**config.mk**
```make
export PLATFORM = ihp-sg13g2
export DESIGN_NAME = neuron_layer_loader
export DESIGN_NICKNAME = d
export VERILOG_FILES = /design/src/rtl/neuron_layer_loader.sv
export SDC_FILE = /design/constraint.sdc
export NUM_CORES = 1
export LEC_CHECK = 0
export ABC_AREA = 1
export BUFFER_PORTS_ARGS = -buffer_cell sg13g2_buf_2
export CAP_MARGIN = 20
export CORE_AREA = 20 20 109 112
export CTS_CLUSTER_SIZE = 6
export DETAILED_ROUTE_END_ITERATION = 10
export DIE_AREA = 0 0 129 132
export PLACE_DENSITY = 0.88
export SKIP_LAST_GASP = 1
export SLEW_MARGIN = 10
export SYNTH_ARGS = -nofsm -noshare
export SYNTH_HDL_FRONTEND = slang
export SYNTH_SLANG_ARGS = --single-unit
```
**constraint.sdc**
```tcl
create_clock -name clk -period 2.1 [get_ports clk]
set_input_delay 0.42 -clock clk [delete_from_list [all_inputs] [get_ports clk]]
set_output_delay 0.42 -clock clk [all_outputs]
set_load 0.02 [all_outputs]
```
**src/rtl/neuron_layer_loader.sv**
```systemverilog
// Purpose: replays a counted burst from a valid/ready stream as single-cycle layer writes with an auto-incrementing, wrapping address.
// Latency: a beat accepted at edge k appears on load_en/load_value/load_address in cycle k+1; throughput is 1 value/cycle.
// Backpressure: in_ready is high only in LOAD and never depends on in_valid; upstream may stall freely between beats.
//
// Ports:
//   clk, reset        - single clock; asynchronous active-low reset
//   start             - burst request, sampled only in IDLE with base_address and count
//   in_valid/in_data  - upstream value stream; in_ready is returned to it
//   load_en/value/address - one-cycle write strobe and payload to the neuron layer
//   busy, done, error - status: not-IDLE, end-of-burst pulse, rejected-start pulse
//
// Build option: define NEURON_LOADER_BOUNDS_CHECK_EN to reject out-of-range starts
// (base_address >= LAYER_SZ or count > LAYER_SZ). Without it, error is tied 0,
// an out-of-range base is replaced by 0 and long bursts wrap over the layer.

module neuron_layer_loader #(
   parameter int SIZE     = 16,
   parameter int LAYER_SZ = 2
) (
   input  logic            clk,
   input  logic            reset,
   input  logic            start,
   input  logic [SIZE-1:0] base_address,
   input  logic [SIZE-1:0] count,
   input  logic            in_valid,
   input  logic [SIZE-1:0] in_data,
   output logic            in_ready,
   output logic            load_en,
   output logic [SIZE-1:0] load_value,
   output logic [SIZE-1:0] load_address,
   output logic            busy,
   output logic            done,
   output logic            error
);

   // Address datapath is only as wide as the layer needs, never narrower than 1 bit.
   localparam int                ADDR_W     = (LAYER_SZ > 1) ? $clog2(LAYER_SZ) : 1;
   localparam logic [ADDR_W-1:0] LAST_ADDR  = ADDR_W'(LAYER_SZ - 1);
   localparam logic [SIZE-1:0]   LAYER_SZ_W = SIZE'(LAYER_SZ);

   typedef enum logic [1:0] {
      IDLE = 2'd0,
      LOAD = 2'd1,
      DONE = 2'd2
   } state_t;

   state_t            state;
   state_t            state_nxt;
   logic [ADDR_W-1:0] addr;
   logic [ADDR_W-1:0] addr_nxt;
   logic [ADDR_W-1:0] addr_inc;
   logic [ADDR_W-1:0] start_addr;
   logic [SIZE-1:0]   remaining;
   logic [SIZE-1:0]   remaining_nxt;
   logic              accept;
   logic              base_oob;
   logic              start_reject;

   assign base_oob = (base_address >= LAYER_SZ_W);

`ifdef NEURON_LOADER_BOUNDS_CHECK_EN
   assign start_reject = base_oob | (count > LAYER_SZ_W);
`else
   assign start_reject = 1'b0;
`endif

   // With the check compiled out an out-of-range base falls back to neuron 0;
   // with it compiled in such a start never reaches LOAD, so the mux is harmless.
   assign start_addr = base_oob ? '0 : base_address[ADDR_W-1:0];

   // Explicit wrap so non-power-of-two layer sizes are handled correctly.
   assign addr_inc = (addr == LAST_ADDR) ? '0 : addr + ADDR_W'(1);

   assign accept = in_valid & in_ready;

   // State and counter registers
   always_ff @(posedge clk or negedge reset) begin
      if (!reset) begin
         state     <= IDLE;
         addr      <= '0;
         remaining <= '0;
      end else begin
         state     <= state_nxt;
         addr      <= addr_nxt;
         remaining <= remaining_nxt;
      end
   end

   // Next-state and state-decoded outputs
   always_comb begin
      state_nxt     = state;
      addr_nxt      = addr;
      remaining_nxt = remaining;
      in_ready      = 1'b0;
      busy          = 1'b1;
      done          = 1'b0;
      unique case (state)
         IDLE: begin
            busy = 1'b0;
            if (start && !start_reject) begin
               if (count == '0) begin
                  state_nxt = DONE;
               end else begin
                  state_nxt     = LOAD;
                  addr_nxt      = start_addr;
                  remaining_nxt = count;
               end
            end
         end
         LOAD: begin
            in_ready = 1'b1;
            if (in_valid) begin
               remaining_nxt = remaining - SIZE'(1);
               addr_nxt      = addr_inc;
               if (remaining == SIZE'(1)) begin
                  state_nxt = DONE;
               end
            end
         end
         DONE: begin
            done      = 1'b1;
            state_nxt = IDLE;
         end
         default: begin
            state_nxt = IDLE;
         end
      endcase
   end

   // Write port: registered one cycle behind the accept; payload holds between writes.
   always_ff @(posedge clk or negedge reset) begin
      if (!reset) begin
         load_en      <= 1'b0;
         load_value   <= '0;
         load_address <= '0;
      end else begin
         load_en <= accept;
         if (accept) begin
            load_value   <= in_data;
            load_address <= SIZE'(addr);
         end
      end
   end

`ifdef NEURON_LOADER_BOUNDS_CHECK_EN
   logic error_q;

   always_ff @(posedge clk or negedge reset) begin
      if (!reset) begin
         error_q <= 1'b0;
      end else begin
         error_q <= (state == IDLE) && start && start_reject;
      end
   end

   assign error = error_q;
`else
   assign error = 1'b0;
`endif

endmodule

```
==> impl_metrics.env, run 1 <==
export IMPL_status="finished, final reports clean"
export IMPL_clkTransAtPathRegs_ns=0.04
export IMPL_placedCellCount=334
export IMPL_post_cts_setup_buffers=0
export IMPL_worstPathArrival_ns=1.09
export IMPL_cp_num_buf_inv=3
export IMPL_ant_nets=0
export IMPL_pre_cts_ws_ns=0.600
export IMPL_slew_viol_final=0
export IMPL_gp_congestion=0.530
export IMPL_first_pass_iters=4
export IMPL_final_common_cell="buf_2"
export IMPL_max_stage_delay_ns=0.28
export IMPL_p_int_uw=2090
export IMPL_n_antenna_cell=0
export IMPL_fin_setup_tns_ns=0
export IMPL_yosysWarnings=1
export IMPL_htreeDepth=3
export IMPL_startpoint="state[0]"
export IMPL_grt_pass1_vias=1992
export IMPL_pwr_share_comb=0.391
export IMPL_endpoint_kind="output port"
export IMPL_die_area_um2=17000
export IMPL_p_switching_uw=1030
export IMPL_hp_start="remaining[13]"
export IMPL_hpwl_um=7040
export IMPL_antenna_found_initial=0
export IMPL_clock_path_buffers=2
export IMPL_worst_pin_slew_ns=0.236
export IMPL_setup_viol=0
export IMPL_portBuffers=72
export IMPL_fin_skew_ns=0.00450
export IMPL_syn2layout_area_growth_pct=20.9
export IMPL_power_frac_clock=0.102
export IMPL_rows=23
export IMPL_drive_gt1_frac=0.257
export IMPL_wl_metal4_um=185
export IMPL_total_power_uw=3120
export IMPL_wire_per_inst_um=24.1
export IMPL_min_period_over_period=0.717
export IMPL_crit_cells=4
export IMPL_syn_area_um2=3770
export IMPL_gr_total_overflow=0
export IMPL_die_h_um=132
export IMPL_cts_tree="built"
export IMPL_clk_root_buffer_cell="buf_4"
export IMPL_leakage_uw=0.223
export IMPL_drt_iter0_markers=85
export IMPL_final_cell_mix="72 x buf_2, 49 x nand2_1, 37 x dfrbpq_1, 30 x inv_1"
export IMPL_fillers=418
export IMPL_wirelength_um=8340
export IMPL_grt_start_max_net_pins=9
export IMPL_worstPathRequired_ns=1.68
export IMPL_p_sw_frac=0.330
export IMPL_initial_utilization=0.489
export IMPL_clk_latency_ns=0.22
export IMPL_vias=1898
export IMPL_critPathKind="reg -> out"
export IMPL_dr_wl_metal3_um=3240
export IMPL_core_area_um2=7720
export IMPL_hold_depth=2
export IMPL_hold_path_class="reg -> reg"
export IMPL_ctsHoldBuffers=0
export IMPL_cts_buffers=9
export IMPL_num_io_pins=89
export IMPL_synth_cell_types=24
export IMPL_cts_resized=0
export IMPL_cp_start_kind="flop"
export IMPL_cp_slowest_cell="dfrbpq_1"
export IMPL_multiInputGateArea_um2=1570
export IMPL_layout_nets=397
export IMPL_rsz0062_at_grt="false"
export IMPL_hold_viol=0
export IMPL_syn_area_per_cell_um2=14.8
export IMPL_cts_sinks=37
export IMPL_finalCriticalPeriod_ns=1.51
export IMPL_maxCapViolations=0
export IMPL_drv_fanout=0
export IMPL_seq_area_um2=1810
export IMPL_wl_metal2_um=4910
export IMPL_finalNonFillerCells=346
export IMPL_synth_seq_cells=37
export IMPL_track_usage=0.0703
export IMPL_vdd_drop_max_mv=4.72
export IMPL_grt_first_pass_wirelength_um=13100
export IMPL_tap_cells=0
export IMPL_syn_inst=255
export IMPL_power_density_nw_per_um2=685
export IMPL_cp_max_fo=8
export IMPL_p_seq_frac=0.507
export IMPL_die_w_um=129
export IMPL_r2r_start="state[0]"
export IMPL_worst_slack_ns=0.594
export IMPL_drc_errors=0
export IMPL_path_cells="nand2_2 > buf_1 > inv_1 > buf_2"
export IMPL_ys_seq_area_frac=0.481
export IMPL_fin_hold_ws_ns=0.293
export IMPL_timing_critical_path_max_delay_family="buffers and inverters"
export IMPL_fmax_mhz=664
export IMPL_reg2reg_depth=9
export IMPL_maxSlewHeadroom=0.906
export IMPL_vias_per_cell=5.49
-- layer usage --
metal,vias to the layer above,part of all wire,track usage
Metal1,1004,-,-
Metal5,-,0,0
Metal3,45,0.39,0.0994
Metal2,849,0.59,0.191
Metal4,0,0.022,0
-- sequential cells by signal, summed over array words and instances (netlist names) --
name	cells
load_address	1
load_value	16
load_en	1
addr	1
remaining	16
state	2
-- area by class of cell --
type,count,share of cell area
Sequential cell,37,0.398
Timing Repair Buffer,86,0.166
Tie cell,16,0.0255
Clock buffer,9,0.0287
Inverter,28,0.0346
Multi-Input combinational cell,167,0.345
Clock inverter,3,0.00358
-- worst register-to-register path, stage by stage (launching register included) --
cell and delay (ns):
dfrbpq_1 0.28, nand2_2 0.11, buf_1 0.14, inv_1 0.18, buf_1 0.19, nand2_1 0.09, nor2_1 0.07, a21oi_1 0.05
nor2_1 0.09, a21oi_1 0.05
-- cell families after synthesis --
family / Yosys count / share of synthesized area
xor gates and xnor gates: 1 / 0.00385
other: 1 / 0.00192
buffers and inverters: 50 / 0.101
AOI/OAI and AO/OA: 39 / 0.0952
muxes: 16 / 0.0770
and+or+nand+nor: 111 / 0.241
DFF: 37 / 0.481
-- metrics by stage --
step,instance area [um^2],util
2_1_floorplan,3880,-
3_3_place_gp,4410,0.572
3_5_place_dp,4410,0.572
4_1_cts,4560,0.591
5_1_grt,4560,0.591
6_report,4560,0.591
-- path summary, 6_finish.rpt --
| check | endpoint | slack (ns) |
|---|---|---|
| max in group asynchronous | remaining[4] | 1.22 |
| hold reg to reg | remaining[13] | 0.29 |
| setup / recovery | in_ready | 0.59 |
| min in group asynchronous | state[0] | 0.58 |
| hold / removal | remaining[13] | 0.29 |
| setup reg to reg | remaining[1] | 0.71 |
-- cells in the mapped netlist --
master | number | share of area
inv_4 | 1 | 0.0029
buf_8 | 3 | 0.019
nor2_2 | 4 | 0.012
buf_1 | 17 | 0.033
nor2_1 | 23 | 0.044
dfrbpq_1 | 37 | 0.48
and2_1 | 1 | 0.0024
mux2_1 | 16 | 0.077
inv_1 | 27 | 0.039
nor4_1 | 5 | 0.014
buf_4 | 2 | 0.0077
nand2_2 | 2 | 0.0058
nor2b_2 | 1 | 0.0034
o21ai_1 | 23 | 0.055
a22oi_1 | 3 | 0.0086
tielo | 1 | 0.0019
nand3b_1 | 2 | 0.0067
nor3_1 | 3 | 0.0072
nand2b_1 | 5 | 0.012
a21oi_1 | 13 | 0.031
nand3_1 | 12 | 0.029
nor2b_1 | 4 | 0.0096
xnor2_1 | 1 | 0.0038
nand2_1 | 49 | 0.094
-- power by group through the flow --
stage | clock, uW | combinational, uW | sequential (uW)
finish | 319 | 1220 | 1580
global route | 357 | 1360 | 1610
CTS | 329 | 1220 | 1580
detailed placement | 0 | 1210 | 1600
global placement | 0 | 1180 | 1580
floorplan | 0 | 807 | 1660
No activity file was read; power rests on OpenSTA's default activity.
==> inputs of run 2 (changes only) <==
==> constraint.sdc (replaced) <==
create_clock -name clk -period 1.5 [get_ports clk]
set_input_delay 0.3 -clock clk [delete_from_list [all_inputs] [get_ports clk]]
set_output_delay 0.3 -clock clk [all_outputs]
set_load 0.02 [all_outputs]
==> run 2 against run 1 <==
  * Clock skew down 0.0014 ns
  * Wire length increased by 1.8%
  * Worst setup slack lost 0.38 ns
  * Design area grew 0.95%
  * Critical path depth up 1
  * Critical path type unchanged
==> impl_metrics.env, run 2 (same netlist as run 1, synthesis figures left out) <==
export IMPL_wire_per_inst_um=24.2
export IMPL_layout_nets=401
export IMPL_ant_nets=0
export IMPL_first_pass_iters=4
export IMPL_portBuffers=72
export IMPL_drive_gt1_frac=0.269
export IMPL_htreeDepth=3
export IMPL_fin_skew_ns=0.00309
export IMPL_path_cells="inv_1 > nand2_2 > inv_1 > buf_2 > buf_2"
export IMPL_rrSetupSlack_ns=0.27
export IMPL_grt_start_max_net_pins=9
export IMPL_rsz0062_at_grt="false"
export IMPL_track_usage=0.0699
export IMPL_post_cts_setup_buffers=0
export IMPL_tap_cells=0
export IMPL_hold_path_class="in -> reg"
export IMPL_vias_per_cell=5.48
export IMPL_reg2reg_depth=9
export IMPL_clkTransAtPathRegs_ns=0.04
export IMPL_setup_viol=0
export IMPL_cts_sinks=37
export IMPL_rows=23
export IMPL_die_h_um=132
export IMPL_initial_utilization=0.489
export IMPL_status="finished, final reports clean"
export IMPL_worstPathRequired_ns=1.20
export IMPL_reg_largest_list="load_value x16, remaining x16, state x2"
export IMPL_ctsHoldBuffers=0
export IMPL_hold_viol=0
export IMPL_fmax_mhz=780
export IMPL_max_stage_delay_ns=0.20
export IMPL_leakage_uw=0.219
export IMPL_whs_endpoint="load_value[10]"
export IMPL_drc_errors=0
export IMPL_die_area_um2=17000
export IMPL_vdd_drop_max_mv=11.1
export IMPL_clk_root_buffer_cell="buf_4"
export IMPL_num_io_pins=89
export IMPL_worst_pin_slew_ns=0.308
export IMPL_r2r_start="state[0]"
export IMPL_hp_start="in_data[10]"
export IMPL_syn2layout_area_growth_pct=22.0
export IMPL_die_w_um=129
export IMPL_final_common_cell="buf_2"
export IMPL_worstPathArrival_ns=0.98
export IMPL_startpoint="state[1]"
export IMPL_gp_congestion=0.530
export IMPL_critPathKind="reg -> out"
export IMPL_grt_first_pass_wirelength_um=12900
export IMPL_reg2reg_to="remaining[8]"
export IMPL_maxSlewHeadroom=0.877
export IMPL_pre_cts_ws_ns=0.101
export IMPL_n_antenna_cell=0
export IMPL_cp_max_fo=8
export IMPL_clk_latency_ns=0.22
export IMPL_endpoint_kind="output port"
export IMPL_drt_iter0_markers=98
export IMPL_vias=1918
export IMPL_worst_slack_ns=0.218
export IMPL_clock_path_buffers=2
export IMPL_drv_fanout=0
export IMPL_fin_setup_tns_ns=0
export IMPL_cts_tree="built"
export IMPL_finalCriticalPeriod_ns=1.28
export IMPL_hold_depth=2
export IMPL_min_period_over_period=0.854
export IMPL_slew_viol_final=0
export IMPL_wirelength_um=8480
export IMPL_timing_critical_path_max_delay_family="buffers and inverters"
export IMPL_grt_pass1_vias=1927
export IMPL_cp_start_kind="flop"
export IMPL_core_area_um2=7720
export IMPL_antenna_found_initial=0
export IMPL_cp_slowest_cell="dfrbpq_1"
export IMPL_final_cell_mix="76 x buf_2, 49 x nand2_1, 37 x dfrbpq_1, 30 x inv_1"
export IMPL_hpwl_um=7250
export IMPL_cp_num_buf_inv=4
export IMPL_cts_buffers=9
export IMPL_cts_resized=0
export IMPL_gr_total_overflow=0
export IMPL_power_density_nw_per_um2=958
export IMPL_maxCapViolations=0
==> run 2: changes by cell type in the layout (fill, tap and decap cells not counted), sizes merged <==
cell	before	now
buf	95	99
==> run 2: power breakdown <==
part           internal, uW  switching (uW)
logic                   708            1050
registers              2030             184
clock network           225             217
total                  2960            1450
==> run 2: worst max path at each step <==
| stage | cells past startpoint | to |
|---|---|---|
| final | 5 | in_ready |
| after global routing | 5 | in_ready |
| after CTS | 5 | in_ready |
| after detailed placement | 10 | remaining[8] |
| after global placement | 10 | remaining[8] |
| after floorplan | 9 | remaining[6] |
==> run 2: final cells by class <==
cell class              count  area (um^2)
clock buffers               9          131
clock inverters             3         16.3
fillers                   416         3120
inverters                  28          158
multi-input cells         167         1570
flip-flops and latches     37         1810
tie cells                  16          116
repair buffers             90          798
==> run 2: through the flow <==
step           power (uW)  std cells  instance area, um^2   util  hold WS, ns
6_report             4410        350                 4600  0.596        0.267
4_1_cts              4420        350                 4600  0.596        0.258
3_3_place_gp         3910        338                 4460  0.577        0.276
2_1_floorplan        3450        270                 3880      -        0.263
5_1_grt              4670        350                 4600  0.596        0.249
3_5_place_dp         3970        338                 4460  0.577        0.287
==> run 2: worst reg2reg max path: stages (launching register included) <==
cell      delay, ns
dfrbpq_1       0.22
nor2_1         0.09
nand2b_1       0.05
o21ai_1        0.10
nor2_2         0.08
nand2_1        0.20
buf_1          0.17
a21oi_1        0.11
nand2_1        0.07
nand2_1        0.03
==> run 2: metal layers <==
layer	up-vias	wire (um)	GRT usage
Metal3	51	3110	0.0910
Metal1	1014	-	-
Metal4	0	287	0
Metal5	-	0	0
Metal2	853	5080	0.200
==> inputs of run 3 (changes only) <==
--- a/config.mk
+++ b/config.mk
@@ -9,7 +9,6 @@
 export BUFFER_PORTS_ARGS = -buffer_cell sg13g2_buf_2
 export CAP_MARGIN = 20
 export CORE_AREA = 20 20 109 112
-export CTS_CLUSTER_SIZE = 6
 export DETAILED_ROUTE_END_ITERATION = 10
 export DIE_AREA = 0 0 129 132
 export PLACE_DENSITY = 0.88
==> constraint.sdc (replaced) <==
create_clock -name clk -period 1.5 [get_ports clk]
set_input_delay 0.225 -clock clk [delete_from_list [all_inputs] [get_ports clk]]
set_output_delay 0.225 -clock clk [all_outputs]
set_load 0.02 [all_outputs]
==> run 3 against run 2 <==
  * Global-route usage about the same
  * Clock skew about the same
  * Highest routed layer unchanged
  * Via count down 1.2%
  * Clock-buffer cell count unchanged
  * Non-clock buffer count down 1
  * Sequential cell count unchanged
  * Die area unchanged
  * Largest power group unchanged
  * Clock power up 2%
==> impl_metrics.env, run 3 (same netlist as run 1, synthesis figures left out) <==
export IMPL_status="finished, final reports clean"
export IMPL_vias=1895
export IMPL_fillers=423
export IMPL_p_seq_frac=0.500
export IMPL_htreeDepth=3
export IMPL_cts_tree="built"
export IMPL_reg_largest_list="load_value x16, remaining x16, state x2"
export IMPL_core_area_um2=7720
export IMPL_power_density_nw_per_um2=961
export IMPL_n_antenna_cell=0
export IMPL_finalCriticalPeriod_ns=1.34
export IMPL_maxSlewHeadroom=0.885
export IMPL_vdd_drop_max_mv=5.58
export IMPL_clock_path_buffers=2
export IMPL_pwr_share_comb=0.397
export IMPL_leakage_uw=0.218
export IMPL_clkTransAtPathRegs_ns=0.04
export IMPL_num_io_pins=89
export IMPL_cts_buffers=9
export IMPL_p_switching_uw=1460
export IMPL_die_w_um=129
export IMPL_cp_max_fo=6
export IMPL_rsz0062_at_grt="false"
export IMPL_fmax_mhz=746
export IMPL_cp_start_kind="flop"
export IMPL_fin_hold_ws_ns=0.195
export IMPL_hold_viol=0
export IMPL_power_frac_clock=0.102
export IMPL_track_usage=0.0698
export IMPL_fin_skew_ns=0.00334
export IMPL_multiInputGateArea_um2=1570
export IMPL_cts_sinks=37
export IMPL_worstPathRequired_ns=1.27
export IMPL_grt_pass1_vias=1934
export IMPL_grt_start_max_net_pins=9
export IMPL_drv_fanout=0
export IMPL_drt_iter0_markers=132
export IMPL_worst_pin_slew_ns=0.290
export IMPL_tap_cells=0
export IMPL_clk_root_buffer_cell="buf_4"
export IMPL_clk_latency_ns=0.22
export IMPL_first_pass_iters=4
export IMPL_hold_path_class="in -> reg"
export IMPL_antenna_found_initial=0
export IMPL_vias_per_cell=5.43
export IMPL_p_int_uw=2950
export IMPL_grt_first_pass_wirelength_um=12900
export IMPL_gp_congestion=0.533
export IMPL_final_cell_mix="75 x buf_2, 49 x nand2_1, 37 x dfrbpq_1, 29 x inv_1"
export IMPL_min_period_over_period=0.893
export IMPL_seq_area_um2=1810
export IMPL_dr_wl_metal3_um=3230
export IMPL_worstPathArrival_ns=1.12
export IMPL_wirelength_um=8510
export IMPL_drc_errors=0
export IMPL_hpwl_um=7260
export IMPL_rows=23
export IMPL_critPathKind="reg -> out"
export IMPL_portBuffers=72
export IMPL_p_sw_frac=0.332
export IMPL_gr_total_overflow=0
export IMPL_endpoint_kind="output port"
export IMPL_die_h_um=132
export IMPL_syn2layout_area_growth_pct=21.6
export IMPL_die_area_um2=17000
export IMPL_wl_metal2_um=4900
export IMPL_maxCapViolations=0
export IMPL_drive_gt1_frac=0.266
export IMPL_fin_setup_tns_ns=0
export IMPL_slew_viol_final=0
export IMPL_wire_per_inst_um=24.4
export IMPL_initial_utilization=0.489
export IMPL_wl_metal4_um=375
export IMPL_ant_nets=0
export IMPL_layout_nets=400
export IMPL_final_common_cell="buf_2"
export IMPL_setup_viol=0
run 3: cell count changes in the layout (fill, tap and decap cells not counted), sizes merged:
cell  previous run  this run
buf             99        98
run 3: path summary, 6_finish.rpt:
kind / start / to / slack [ns] / cells after the start
setup / recovery: state[1] / in_ready / 0.16 / 6
hold / removal: in_data[2] / load_value[2] / 0.19 / 2
setup reg to reg: state[1] / remaining[9] / 0.31 / 9
hold reg to reg: remaining[13] / remaining[13] / 0.30 / 2
min in group asynchronous: reset / load_value[2] / 0.22 / 1
max in group asynchronous: reset / remaining[12] / 0.86 / 3
run 3: area by class of cell:
class | instances | share of cell area
flip-flops and latches | 37 | 0.395
repair buffers | 89 | 0.170
clock buffers | 9 | 0.0285
clock inverters | 3 | 0.00356
tie cells | 16 | 0.0253
inverters | 28 | 0.0348
multi-input cells | 167 | 0.342
run 3: repair_timing:
item | 4_1_cts | 5_1_grt
setup buffers | 0 | 0
endpoints found under the setup margin | 0 | 1
resized for setup | 0 | 1
hold buffers | 0 | 0
run 3: worst max-delay path, cell delays in order (launching register included):
cell,delay [ns]
dfrbpq_1,0.20
inv_1,0.06
nand2_2,0.07
buf_1,0.15
inv_2,0.11
buf_1,0.16
buf_2,0.13
run 3: power groups by stage:
stage / clock network [uW] / registers (uW) / logic, uW
2_1_floorplan: 0 / 2320 / 1130
3_3_place_gp: 0 / 2210 / 1690
3_5_place_dp: 0 / 2220 / 1740
4_1_cts: 461 / 2210 / 1750
5_1_grt: 494 / 2240 / 1940
6_report: 452 / 2210 / 1750
run 3: per-stage QoR:
step / instances / utilization / setup slack (ns) / power (uW) / area (um^2)
after floorplan: 270 / - / 0.524 / 3450 / 3880
after global placement: 337 / 0.575 / 0.214 / 3900 / 4440
after detailed placement: 337 / 0.575 / 0.160 / 3960 / 4440
after CTS: 349 / 0.594 / 0.0827 / 4420 / 4590
after global routing: 349 / 0.594 / 0.0633 / 4680 / 4590
final: 349 / 0.594 / 0.160 / 4410 / 4590
run 3: routing by layer:
| layer | vias to the layer above | share of wire | global-route usage |
|---|---|---|---|
| Metal5 | - | 0 | 0 |
| Metal4 | 0 | 0.044 | 0 |
| Metal3 | 63 | 0.38 | 0.0961 |
| Metal2 | 818 | 0.58 | 0.193 |
| Metal1 | 1014 | - | - |
